<file path="src/rtl/axis_cpu_hazard_scoreboard.sv">
// Hazard scoreboard: counts in-flight A/X/imm writes between decode and
// writeback, gates issue on counter overflow, and clears on mispredict.
module axis_cpu_hazard_scoreboard #(
    parameter int CNT_WIDTH = 2
) (
    input  logic                 clk,
    input  logic                 rst,
    input  logic [7:0]           issue_instr,
    input  logic                 issue_vld,
    input  logic                 issue_rdy_in,
    output logic                 issue_rdy,
    input  logic                 retire_A,
    input  logic                 retire_X,
    input  logic                 retire_imm,
    input  logic                 flush,
    output logic                 pending_A,
    output logic                 pending_X,
    output logic                 pending_imm,
    output logic [CNT_WIDTH-1:0] cnt_A,
    output logic [CNT_WIDTH-1:0] cnt_X,
    output logic [CNT_WIDTH-1:0] cnt_imm,
    output logic                 err_underflow
);

    // Opcode fields (mirrors axis_cpu_defs.vh)
    localparam logic [2:0] OP_LD      = 3'b000;
    localparam logic [2:0] OP_ST      = 3'b001;
    localparam logic [2:0] OP_LDX     = 3'b010;
    localparam logic [2:0] OP_STX     = 3'b011;
    localparam logic [2:0] OP_ALU     = 3'b100;
    localparam logic [2:0] OP_JMP     = 3'b101;
    localparam logic [3:0] OP_TXA     = 4'b1100;
    localparam logic [3:0] OP_TAX     = 4'b1101;
    localparam logic [3:0] OP_SET_IMM = 4'b1110;

    localparam logic [CNT_WIDTH-1:0] MAX = {CNT_WIDTH{1'b1}};

    // Index 0 = A, 1 = X, 2 = imm
    logic [2:0]           wr;
    logic [2:0]           ret;
    logic [2:0]           at_max;
    logic [2:0]           at_zero;
    logic [2:0]           block;
    logic [2:0]           inc;
    logic                 fire;
    logic [CNT_WIDTH-1:0] cnt_q [3];
    logic                 err_q;

    // Destination decode of the instruction leaving decode
    always_comb begin
        wr    = '0;
        wr[0] = (issue_instr[7:5] == OP_LD) ||
                (issue_instr[7:5] == OP_ALU) ||
                (issue_instr[7:4] == OP_TXA);
        wr[1] = (issue_instr[7:5] == OP_LDX) ||
                (issue_instr[7:4] == OP_TAX);
        wr[2] = (issue_instr[7:4] == OP_SET_IMM);
    end

    assign ret = {retire_imm, retire_X, retire_A};

    // Overflow backpressure; a same-cycle retire frees the slot
    always_comb begin
        at_max  = '0;
        at_zero = '0;
        for (int i = 0; i < 3; i++) begin
            at_max[i]  = (cnt_q[i] == MAX);
            at_zero[i] = (cnt_q[i] == '0);
        end
    end

    assign block     = wr & at_max & ~ret;
    assign issue_rdy = issue_rdy_in && !(|block);
    assign fire      = issue_vld && issue_rdy && !flush && !rst;
    assign inc       = {3{fire}} & wr;

    // Counter and sticky-error update
    always_ff @(posedge clk) begin
        if (rst) begin
            for (int i = 0; i < 3; i++) cnt_q[i] <= '0;
            err_q <= 1'b0;
        end else if (flush) begin
            for (int i = 0; i < 3; i++) cnt_q[i] <= '0;
        end else begin
            for (int i = 0; i < 3; i++) begin
                if (inc[i] && !ret[i]) begin
                    cnt_q[i] <= cnt_q[i] + CNT_WIDTH'(1);
                end else if (ret[i] && !inc[i] && !at_zero[i]) begin
                    cnt_q[i] <= cnt_q[i] - CNT_WIDTH'(1);
                end
            end
            if (|(ret & ~inc & at_zero)) err_q <= 1'b1;
        end
    end

    assign cnt_A         = cnt_q[0];
    assign cnt_X         = cnt_q[1];
    assign cnt_imm       = cnt_q[2];
    assign pending_A     = !at_zero[0];
    assign pending_X     = !at_zero[1];
    assign pending_imm   = !at_zero[2];
    assign err_underflow = err_q;

endmodule

</file>
<file path="config.mk">
export PLATFORM = ihp-sg13g2
export DESIGN_NAME = axis_cpu_hazard_scoreboard
export DESIGN_NICKNAME = d
export VERILOG_FILES = /design/src/rtl/axis_cpu_hazard_scoreboard.sv
export SDC_FILE = /design/constraint.sdc
export NUM_CORES = 1
export LEC_CHECK = 0
export BUFFER_PORTS_ARGS = -buffer_cell sg13g2_buf_4
export CORE_AREA = 18 18 81 84
export CTS_CLUSTER_DIAMETER = 200
export DETAILED_ROUTE_END_ITERATION = 16
export DIE_AREA = 0 0 99 102
export MAX_ROUTING_LAYER = Metal4
export SKIP_CTS_REPAIR_TIMING = 1
export SYNTH_ARGS = -nofsm -noshare
export SYNTH_HDL_FRONTEND = slang
export SYNTH_SLANG_ARGS = --single-unit
</file>
<file path="constraint.sdc">
create_clock -name clk -period 1.3 [get_ports clk]
set_input_delay 0.195 -clock clk [delete_from_list [all_inputs] [get_ports clk]]
set_output_delay 0.195 -clock clk [all_outputs]
set_load 0.02 [all_outputs]
</file>
## Yosys cells after proc, flatten, opt, wreduce, memory -nomap -nowiden

Memories as Yosys holds them, arrays and structs flattened.
Index checks and enable logic that the tools add are counted.

| storage, ports and cells | value |
|---|---|
| logic and storage cells | 109 |
| memory bits (writable) | 6 |
| bits of input ports | 16 |
| output and inout port bits | 11 |
| memories kept | 1 |
| flip-flop bits (word level) | 1 |

| cells by class | value |
|---|---|
| equality and inequality tests | 8 |
| bitwise gates (word level) | 17 |
| multiplexer cells | 41 |
| $add $sub $neg | 6 |
| reductions and logical operators | 35 |

Memory list:

| name | words | bits a word | read ports | clocked after Yosys merged registers in | wr ports | RTL line | RTL |
|---|---|---|---|---|---|---|---|
| cnt_q | 3 | 2 | 3 | 0 | 3 | 46 | `logic [CNT_WIDTH-1:0] cnt_q [3];` |

Operators with widths:

| operator | count |
|---|---|
| 2-to-1 mux 1 bit | 32 |
| 2-to-1 mux 2 bit | 9 |
| AND 3 bit | 5 |
| logical AND 1 bit | 13 |
| equality test 4 bit (second input constant) | 3 |
| logical NOT 1 bit | 12 |
| bitwise OR 1 bit | 9 |
| adder 2 x 1 -> 2 bit (second input constant) | 3 |
| equality test 2 bit (second input constant) | 3 |
| logical NOT 2 bit | 3 |
| inverter 3 bit | 2 |
| OR reduction 3 bit | 2 |
| subtractor 2 x 1 -> 2 bit (second input constant) | 3 |
| equality test 3 x 2 -> 1 bit (second input constant) | 1 |
| equality test 3 bit (second input constant) | 1 |
| logical NOT 3 bit | 1 |
| logical OR 1 bit | 3 |
| AND reduction 2 bit | 1 |
| inverter 1 bit | 1 |

## Logic depth before layout (Yosys ltp)

Gate-level depths: netlist of run 1.

| depth | value |
|---|---|
| depth in word-level cells | 21 |
| mapped depth | 7 |
| gate-level depth less buffers | 6 |

## Worst setup path after synthesis of run 1

OpenSTA, ideal clock, no wires.

| timing path | value |
|---|---|
| kind | register -> register |
| from | mem cnt_q[1][0] |
| to | mem cnt_q[2][1] |
| buffers on the path | 0 |
| data required time | 1,177 ps |
| path slack | 290 ps |
| period minus slack after synthesis | 1,010 ps |
| arrival | 888 ps |
| stages on the path, launching flop included | 7 |
| setup time | 123 ps |
| path through | dfrbpq_1 -> nand3b_1 -> and4_2 -> o21ai_1 -> nand4_1 -> nand4_1 -> o21ai_1 |

RTL lines:

| item | RTL line |
|---|---|
| from (decl) | 46 |

==> results of run 1 <==
worst register-to-register path, stage delays in order, from the launching register on:
cell,delay (ns)
dfrbpq_1,0.25
nand3b_1,0.17
and4_2,0.15
o21ai_1,0.10
nand4_1,0.18
nand2_1,0.07
o21ai_1,0.06
area by class of cell:
| type | count | area, um^2 |
|---|---|---|
| tie | 7 | 50.8 |
| clock inverter | 1 | 5.44 |
| sequential | 7 | 343 |
| clock buffer | 3 | 27.2 |
| multi-input combinational | 79 | 811 |
| fill | 272 | 2390 |
| timing repair buffer | 27 | 357 |
| inverter | 5 | 27.2 |
metal layers:
| layer | share of wire | vias up |
|---|---|---|
| Metal1 | - | 404 |
| Metal2 | 0.55 | 328 |
| Metal3 | 0.43 | 16 |
| Metal4 | 0.018 | 0 |
| Metal5 | 0 | - |
synth_stat cells (3+ instances only):
master,number
dfrbpq_1,7
or2_1,3
a21oi_1,3
nand2b_1,5
inv_1,5
a221oi_1,3
nand2_1,16
nand4_1,6
o21ai_1,8
nor2_1,8
power by group through the flow:
stage | clock, mW | combinational (mW) | sequential, mW
floorplan | 0 | 0.0375 | 0.301
global placement | 0 | 0.0757 | 0.300
detailed placement | 0 | 0.0765 | 0.300
CTS | 0.107 | 0.0767 | 0.295
global route | 0.118 | 0.0865 | 0.295
finish | 0.104 | 0.0780 | 0.295
placed cells by master, fill, tap and decap left out, drive strengths merged:
cell type,synthesis,routed
xor2,1,1
nor3,3,3
nand3,1,1
a22oi,2,2
inv,5,6
xnor2,1,1
dfrbpq,7,7
tiehi,1,7
nor2b,2,2
a221oi,3,3
nand4,6,6
a21o,2,2
a21oi,3,3
nor4,4,4
and4,3,3
nor2,8,8
nand2,17,17
and3,1,1
o21ai,8,8
nand2b,6,6
nand3b,1,1
and2,2,2
or2,4,4
buf,2,30
or3,1,1
kinds of logic (layout without fill, tap and decap cells):
| family | count (synthesis) | in the layout |
|---|---|---|
| and+or+nand+nor | 59 | 59 |
| xor gates and xnor gates | 2 | 2 |
| buffers and inverters | 7 | 36 |
| AOI/OAI and AO/OA | 18 | 18 |
| DFF | 7 | 7 |
| other | 1 | 7 |
sequential cells by signal (all words and copies together) (netlist names):
| register | cells |
|---|---|
| err_underflow | 1 |
| cnt_q | 6 |
metrics by stage:
stage               instances  setup slack, ns  total power, mW   util  instance area (um^2)
floorplan                 100            0.290            0.339      -                  1240
global placement          125            0.165            0.376  0.394                  1580
detailed placement        125            0.154            0.376  0.394                  1580
CTS                       129           0.0739            0.478  0.402                  1610
global route              129           0.0610            0.499  0.405                  1620
finish                    129            0.150            0.477  0.405                  1620
worst paths after layout:
| kind | end | cells after the start | from | slack (ns) |
|---|---|---|---|---|
| max | issue_rdy | 4 | cnt_q[0][0] | 0.15 |
| min | err_underflow | 2 | rst | 0.18 |
| max reg2reg | cnt_q[1][0] | 6 | cnt_q[1][0] | 0.20 |
| min reg2reg | err_underflow | 2 | err_underflow | 0.33 |
==> results.json, run 1 <==
{
  "status": "completed",
  "synth_compound_area_frac": 0.160,
  "top_usage_layer": "Metal2",
  "yosysWarnings": 1,
  "grt_pass1_vias": 764,
  "synth_top_area_cell": "dfrbpq_1",
  "wirelength_metal2_um": 1460,
  "synth_area_leaders": "dfrbpq_1, nand2_1, o21ai_1, nand4_1, nor2_1",
  "setup_viol": 0,
  "ys_ff_latch": 7,
  "root_buffer": "buf_2",
  "tritoncts": "built",
  "postSynthAreaPerCell_um2": 12.7,
  "dr.pass1.iters": 4,
  "drv_cap": 0,
  "core.rowCount": 17,
  "cts_sinks": 7,
  "p_clk_frac": 0.218,
  "whs_ns": 0.178,
  "initial_core_util": 0.298,
  "wl_metal4_um": 48,
  "routed_wl_um": 2650,
  "gr-usage-all-layers": 0.0541,
  "synthMuxAreaShare": 0,
  "nets": 146,
  "worst_slew_pin_slew_ns": 0.221,
  "antenna_found_initial": 0,
  "cp_data_arrival_time_ns": 0.96,
  "cts_buffers": 3,
  "use_metal2": 0.0987,
  "slew_viol_final": 0,
  "num_vias": 748,
  "path_buf_inv": 2,
  "htreeDepth": 1,
  "power_frac_comb": 0.163,
  "yosysSeqAreaShare": 0.287,
  "p_switching_mw": 0.0978,
  "dieArea_mm2": 0.0101,
  "startpoint_type": "flip-flop",
  "hold_class": "in -> reg",
  "postSynthCellCount": 94,
  "vdd_drop_max_uv": 2640,
  "die_h_um": 102,
  "drive_above_1_share": 0.271,
  "drtAntennaViolNets": 0,
  "ios": 27,
  "drc": 0,
  "finalHoldViolCount": 0,
  "cpPeakStageDelay_ns": 0.25,
  "synth_comb_area_leader": "simple AND/OR/NAND/NOR gates",
  "portBuffers": 22,
  "worst-path-max-fanout": 7,
  "clk_latency_ns": 0.16,
  "synth_top_flop_cell": "dfrbpq_1",
  "min_period_over_period": 0.885,
  "drtIter0Drc": 90,
  "criticalPathCategory": "reg -> out",
  "die_w_um": 99,
  "end_kind": "output port",
  "finalSetupTns_ns": 0,
  "clockBufferDepth": 2,
  "post_drt_wl_per_cell_um": 20.5,
  "power_frac_seq": 0.619,
  "antenna_cells": 0,
  "synth-simple-area-share": 0.486,
  "slew-limit-headroom": 0.912,
  "gp_congestion": 0.585,
  "taps": 0,
  "ys_types": 33,
  "synth_xor_area_frac": 0.0243,
  "grt_max_degree": 9,
  "post-route-min-period_ns": 1.15,
  "use_metal3": 0.0617,
  "slowest_stage": "dfrbpq_1",
  "metal4_usage": 0,
  "switching_share": 0.205,
  "grt_overflow": 0,
  "leakagePower_nw": 156,
  "core_mm2": 0.00401,
  "path_cells": "inv_1 -> nor4_2 -> a221oi_1 -> buf_4",
  "powerDensity_mw_per_mm2": 294,
  "required_ns": 1.11,
  "clock-skew-final_ns": 0.0118,
  "grt_first_pass_wirelength_um": 4470,
  "rsz0062_at_grt": "false",
  "p_int_mw": 0.379,
  "syn_to_final_growth_pct": 35.9,
  "clock.fmax_ghz": 0.869,
  "dp_hpwl_um": 2190,
  "synth.top_cell.area_share": 0.287,
  "syn_area_mm2": 0.00119,
  "vias_per_cell": 5.80,
  "route.metal3.wl_um": 1140,
  "clk_pin_slew_ns": 0.06,
  "crit_family": "flip-flops",
  "drv_fanout": 0
}
Note: power is estimated with default switching activity, not from simulation.
==> run 2: changes to the inputs <==
- clock period: 1.3 -> 1.4 ns (I/O delays scaled with it)
==> results.json, run 2 (synthesized netlist as in run 1, its figures left out) <==
{
  "status": "completed",
  "cp.depth": 4,
  "tritoncts": "built",
  "drv_cap": 0,
  "finalHoldViolCount": 0,
  "setup_slack_ns": 0.178,
  "largest_reg_flops": 6,
  "cts_buffers": 3,
  "cp_data_arrival_time_ns": 1.01,
  "routed_wl_um": 2670,
  "clk_pin_slew_ns": 0.06,
  "p_clk_frac": 0.223,
  "clock-skew-final_ns": 0.0196,
  "power_frac_seq": 0.617,
  "hold_class": "in -> reg",
  "grt_max_degree": 9,
  "dr.pass1.iters": 4,
  "regArea_um2": 343,
  "drtAntennaViolNets": 0,
  "dpl-instance-area_mm2": 0.00157,
  "num_vias": 745,
  "nets": 145,
  "grt_pass1_vias": 790,
  "crit_family": "flip-flops",
  "layout_commonest_cell": "buf_4",
  "hold_path_depth": 2,
  "antenna_found_initial": 0,
  "vias_per_cell": 5.82,
  "drv_fanout": 0,
  "setup_viol": 0,
  "gr-usage-all-layers": 0.0559,
  "final_cell_mix": "buf_4, nand2_1, nor2_1, o21ai_1",
  "finalSetupTns_ns": 0,
  "startpoint_type": "flip-flop",
  "rsz0062_at_grt": "false",
  "core.rowCount": 17,
  "n_fill_cell": 257,
  "grt_overflow": 0,
  "switching_share": 0.208,
  "slew-limit-headroom": 0.913,
  "leakagePower_nw": 160,
  "syn_to_final_growth_pct": 34.2,
  "clock.fmax_ghz": 0.818,
  "stdcell_area_mm2": 0.00160,
  "path_buf_inv": 2,
  "p_switching_mw": 0.0922,
  "worst_slew_pin_slew_ns": 0.217,
  "core_mm2": 0.00401,
  "drive_above_1_share": 0.258,
  "whs_ns": 0.191,
  "vdd_drop_max_uv": 4100,
  "min_period_over_period": 0.873,
  "clk_latency_ns": 0.17,
  "powerDensity_mw_per_mm2": 277,
  "post-route-min-period_ns": 1.22,
  "end_kind": "output port",
  "cts_sinks": 7,
  "ios": 27,
  "dieArea_mm2": 0.0101,
  "post_drt_wl_per_cell_um": 20.8,
  "clockBufferDepth": 2,
  "reg2reg_depth": 6,
  "gp_congestion": 0.584,
  "die_w_um": 99,
  "root_buffer": "buf_2",
  "slowest_stage": "dfrbpq_1",
  "drtIter0Drc": 76,
  "path_cells": "inv_1 -> nor4_1 -> a221oi_1 -> buf_4",
  "finalPower_mw": 0.444,
  "worst-path-max-fanout": 7,
  "htreeDepth": 1,
  "power_frac_comb": 0.159,
  "p_int_mw": 0.351,
  "initial_core_util": 0.298,
  "portBuffers": 22,
  "dp_hpwl_um": 2190,
  "taps": 0,
  "criticalPathCategory": "reg -> out",
  "required_ns": 1.19,
  "slew_viol_final": 0,
  "die_h_um": 102,
  "top_register": "cnt_q",
  "multi_input_comb_area_um2": 800,
  "grt_first_pass_wirelength_um": 4560,
  "cpPeakStageDelay_ns": 0.26,
  "place_ws_ns": 0.220,
  "drc": 0,
  "antenna_cells": 0
}
==> run 2: changes by cell type in the layout (fill, tap and decap cells not counted), sizes merged <==
cell / before / now
buf: 30 / 29
==> run 2: routing by layer <==
| metal | global-route usage | vias to the layer above | routed length [um] |
|---|---|---|---|
| Metal1 | - | 402 | - |
| Metal2 | 0.0983 | 335 | 1460 |
| Metal3 | 0.0665 | 8 | 1190 |
| Metal4 | 0 | 0 | 26 |
| Metal5 | - | - | 0 |
==> run 2: final timing paths <==
kind / from / endpoint / slack [ns]
max: cnt_q[0][0] / issue_rdy / 0.18
min: rst / err_underflow / 0.19
max reg2reg: cnt_q[1][0] / cnt_q[2][1] / 0.20
min reg2reg: err_underflow / err_underflow / 0.33
==> run 2: metrics by stage <==
stage,utilization,instances
after floorplan,-,100
after global placement,0.391,124
after detailed placement,0.391,124
after CTS,0.400,128
after global routing,0.400,128
final,0.400,128
==> run 2: power groups by stage <==
stage	sequential (mW)	clock, mW	combinational, mW
floorplan	0.280	0	0.0348
global placement	0.278	0	0.0699
detailed placement	0.278	0	0.0705
CTS	0.274	0.103	0.0706
global route	0.274	0.115	0.0785
finish	0.274	0.0990	0.0708
==> run 2: cell type report <==
| cell class | instances | area share |
|---|---|---|
| Clock buffer | 3 | 0.0170 |
| Clock inverter | 1 | 0.00340 |
| Multi-Input combinational cell | 79 | 0.499 |
| Timing Repair Buffer | 26 | 0.217 |
| Sequential cell | 7 | 0.214 |
| Inverter | 5 | 0.0170 |
| Tie cell | 7 | 0.0317 |
==> run 2: worst register-to-register path, stage delays in order (launching register included) <==
cell	delay (ns)
dfrbpq_1	0.27
nand3b_1	0.18
and4_2	0.16
o21ai_1	0.09
nand4_1	0.20
nand4_1	0.10
o21ai_1	0.06
==> run 3: changes to the inputs <==
- clock period: 1.4 -> 1.1 ns (I/O delays scaled with it)
==> results.json, run 3 (synthesized netlist as in run 1, its figures left out) <==
{
  "status": "completed",
  "worst-path-max-fanout": 7,
  "setup_viol": 0,
  "drv_cap": 0,
  "finalHoldViolCount": 0,
  "antenna_cells": 0,
  "grt_max_degree": 8,
  "layout_commonest_cell": "buf_4",
  "cp-startpoint": "cnt_q[0][0]",
  "final_cell_mix": "buf_4, nand2_1, nor2_1, o21ai_1, buf_1",
  "leakagePower_nw": 154,
  "largest_reg_flops": 6,
  "nets": 151,
  "criticalPathCategory": "reg -> reg",
  "hold_class": "in -> reg",
  "syn_to_final_growth_pct": 40.1,
  "crit_family": "simple AND/OR/NAND/NOR gates",
  "required_ns": 1.14,
  "post-route-min-period_ns": 1.04,
  "slew-limit-headroom": 0.919,
  "vdd_drop_max_uv": 11500,
  "end_kind": "flip-flop",
  "antenna_found_initial": 0,
  "n_fill_cell": 264,
  "cts_sinks": 7,
  "drv_fanout": 0,
  "clock.fmax_ghz": 0.958,
  "dpl-instance-area_mm2": 0.00161,
  "dr.pass1.iters": 4,
  "routed_wl_um": 2830,
  "path_buf_inv": 1,
  "top_register": "cnt_q",
  "grt_pass1_vias": 746,
  "htreeDepth": 1,
  "path_common_cell": "o21ai_1",
  "worst_slew_pin_slew_ns": 0.203,
  "cp.depth": 7,
  "final_util": 0.417,
  "die_w_um": 99,
  "place_inst": 129,
  "startpoint_type": "flip-flop",
  "vias_per_cell": 5.96,
  "core_mm2": 0.00401,
  "initial_core_util": 0.298,
  "cp_data_arrival_time_ns": 1.08,
  "path_cells": "nor2b_1 -> a221oi_1 -> o21ai_1 -> nand4_1 -> buf_2 -> nand2_1 -> o21ai_1",
  "ios": 27,
  "drive_above_1_share": 0.313,
  "grt_first_pass_wirelength_um": 4500,
  "clock-skew-final_ns": 0.00748,
  "power_frac_comb": 0.165,
  "clk_latency_ns": 0.16,
  "gr-usage-all-layers": 0.0563,
  "whs_ns": 0.143,
  "p_clk_frac": 0.220,
  "num_vias": 799,
  "clk_pin_slew_ns": 0.06,
  "drc": 0,
  "root_buffer": "buf_2",
  "reg2reg_depth": 7,
  "post_drt_wl_per_cell_um": 21.1,
  "taps": 0,
  "p_switching_mw": 0.119,
  "portBuffers": 22,
  "drtIter0Drc": 75,
  "core.rowCount": 17,
  "tritoncts": "built",
  "fin_cells": 134,
  "dieArea_mm2": 0.0101,
  "slew_viol_final": 0,
  "grt_overflow": 0,
  "p_int_mw": 0.449,
  "switching_share": 0.210,
  "drtAntennaViolNets": 0,
  "r2r_start": "cnt_q[0][0]",
  "powerDensity_mw_per_mm2": 340,
  "cpPeakStageDelay_ns": 0.23,
  "finalSetupTns_ns": 0,
  "gp_congestion": 0.584,
  "clockBufferDepth": 2,
  "slowest_stage": "dfrbpq_2",
  "die_h_um": 102,
  "min_from": "rst",
  "dp_hpwl_um": 2320,
  "cts_buffers": 3,
  "hold_path_depth": 2,
  "power_frac_seq": 0.614,
  "min_period_over_period": 0.949,
  "stdcell_area_mm2": 0.00167
}
[run 3: area by class of cell]
| type | instances | area [um^2] | area share |
|---|---|---|---|
| Multi-Input combinational cell | 79 | 815 | 0.487 |
| Timing Repair Buffer | 32 | 396 | 0.236 |
| Sequential cell | 7 | 350 | 0.209 |
| Tie cell | 7 | 50.8 | 0.0304 |
| Inverter | 5 | 29.0 | 0.0174 |
| Clock buffer | 3 | 27.2 | 0.0163 |
| Clock inverter | 1 | 5.44 | 0.00325 |
[run 3: power groups by stage]
stage	Combinational, mW	Sequential [mW]	Clock (mW)
finish	0.0941	0.349	0.125
CTS	0.0932	0.348	0.132
global route	0.104	0.349	0.143
global placement	0.0911	0.354	0
floorplan	0.0443	0.356	0
detailed placement	0.0929	0.354	0
[run 3: per-layer routing]
layer   vias up  GRT usage  routed length [um]
Metal4        0          0                 131
Metal5        -          -                   0
Metal3       36     0.0587                1170
Metal1      414          -                   -
Metal2      349      0.110                1520
[run 3: final timing paths]
path	slack, ns	end
worst min register to register	0.34	err_underflow
worst max-delay path	0.06	cnt_q[1][0]
worst min-delay path	0.14	err_underflow
worst max register to register	0.06	cnt_q[1][0]
[run 3: worst reg2reg max path, stage by stage (launching register included)]
cell and delay [ns]:
dfrbpq_2 0.23, nor2b_1 0.12, a221oi_1 0.09, o21ai_1 0.12, nand4_1 0.14, buf_2 0.12
nand2_1 0.04, o21ai_1 0.06
[run 3: through the flow]
stage	total power, mW	setup WS, ns
finish	0.569	0.0565
global route	0.596	-0.0230
CTS	0.573	-0.0649
detailed placement	0.447	-0.0255
global placement	0.445	0.0155
floorplan	0.400	0.0898
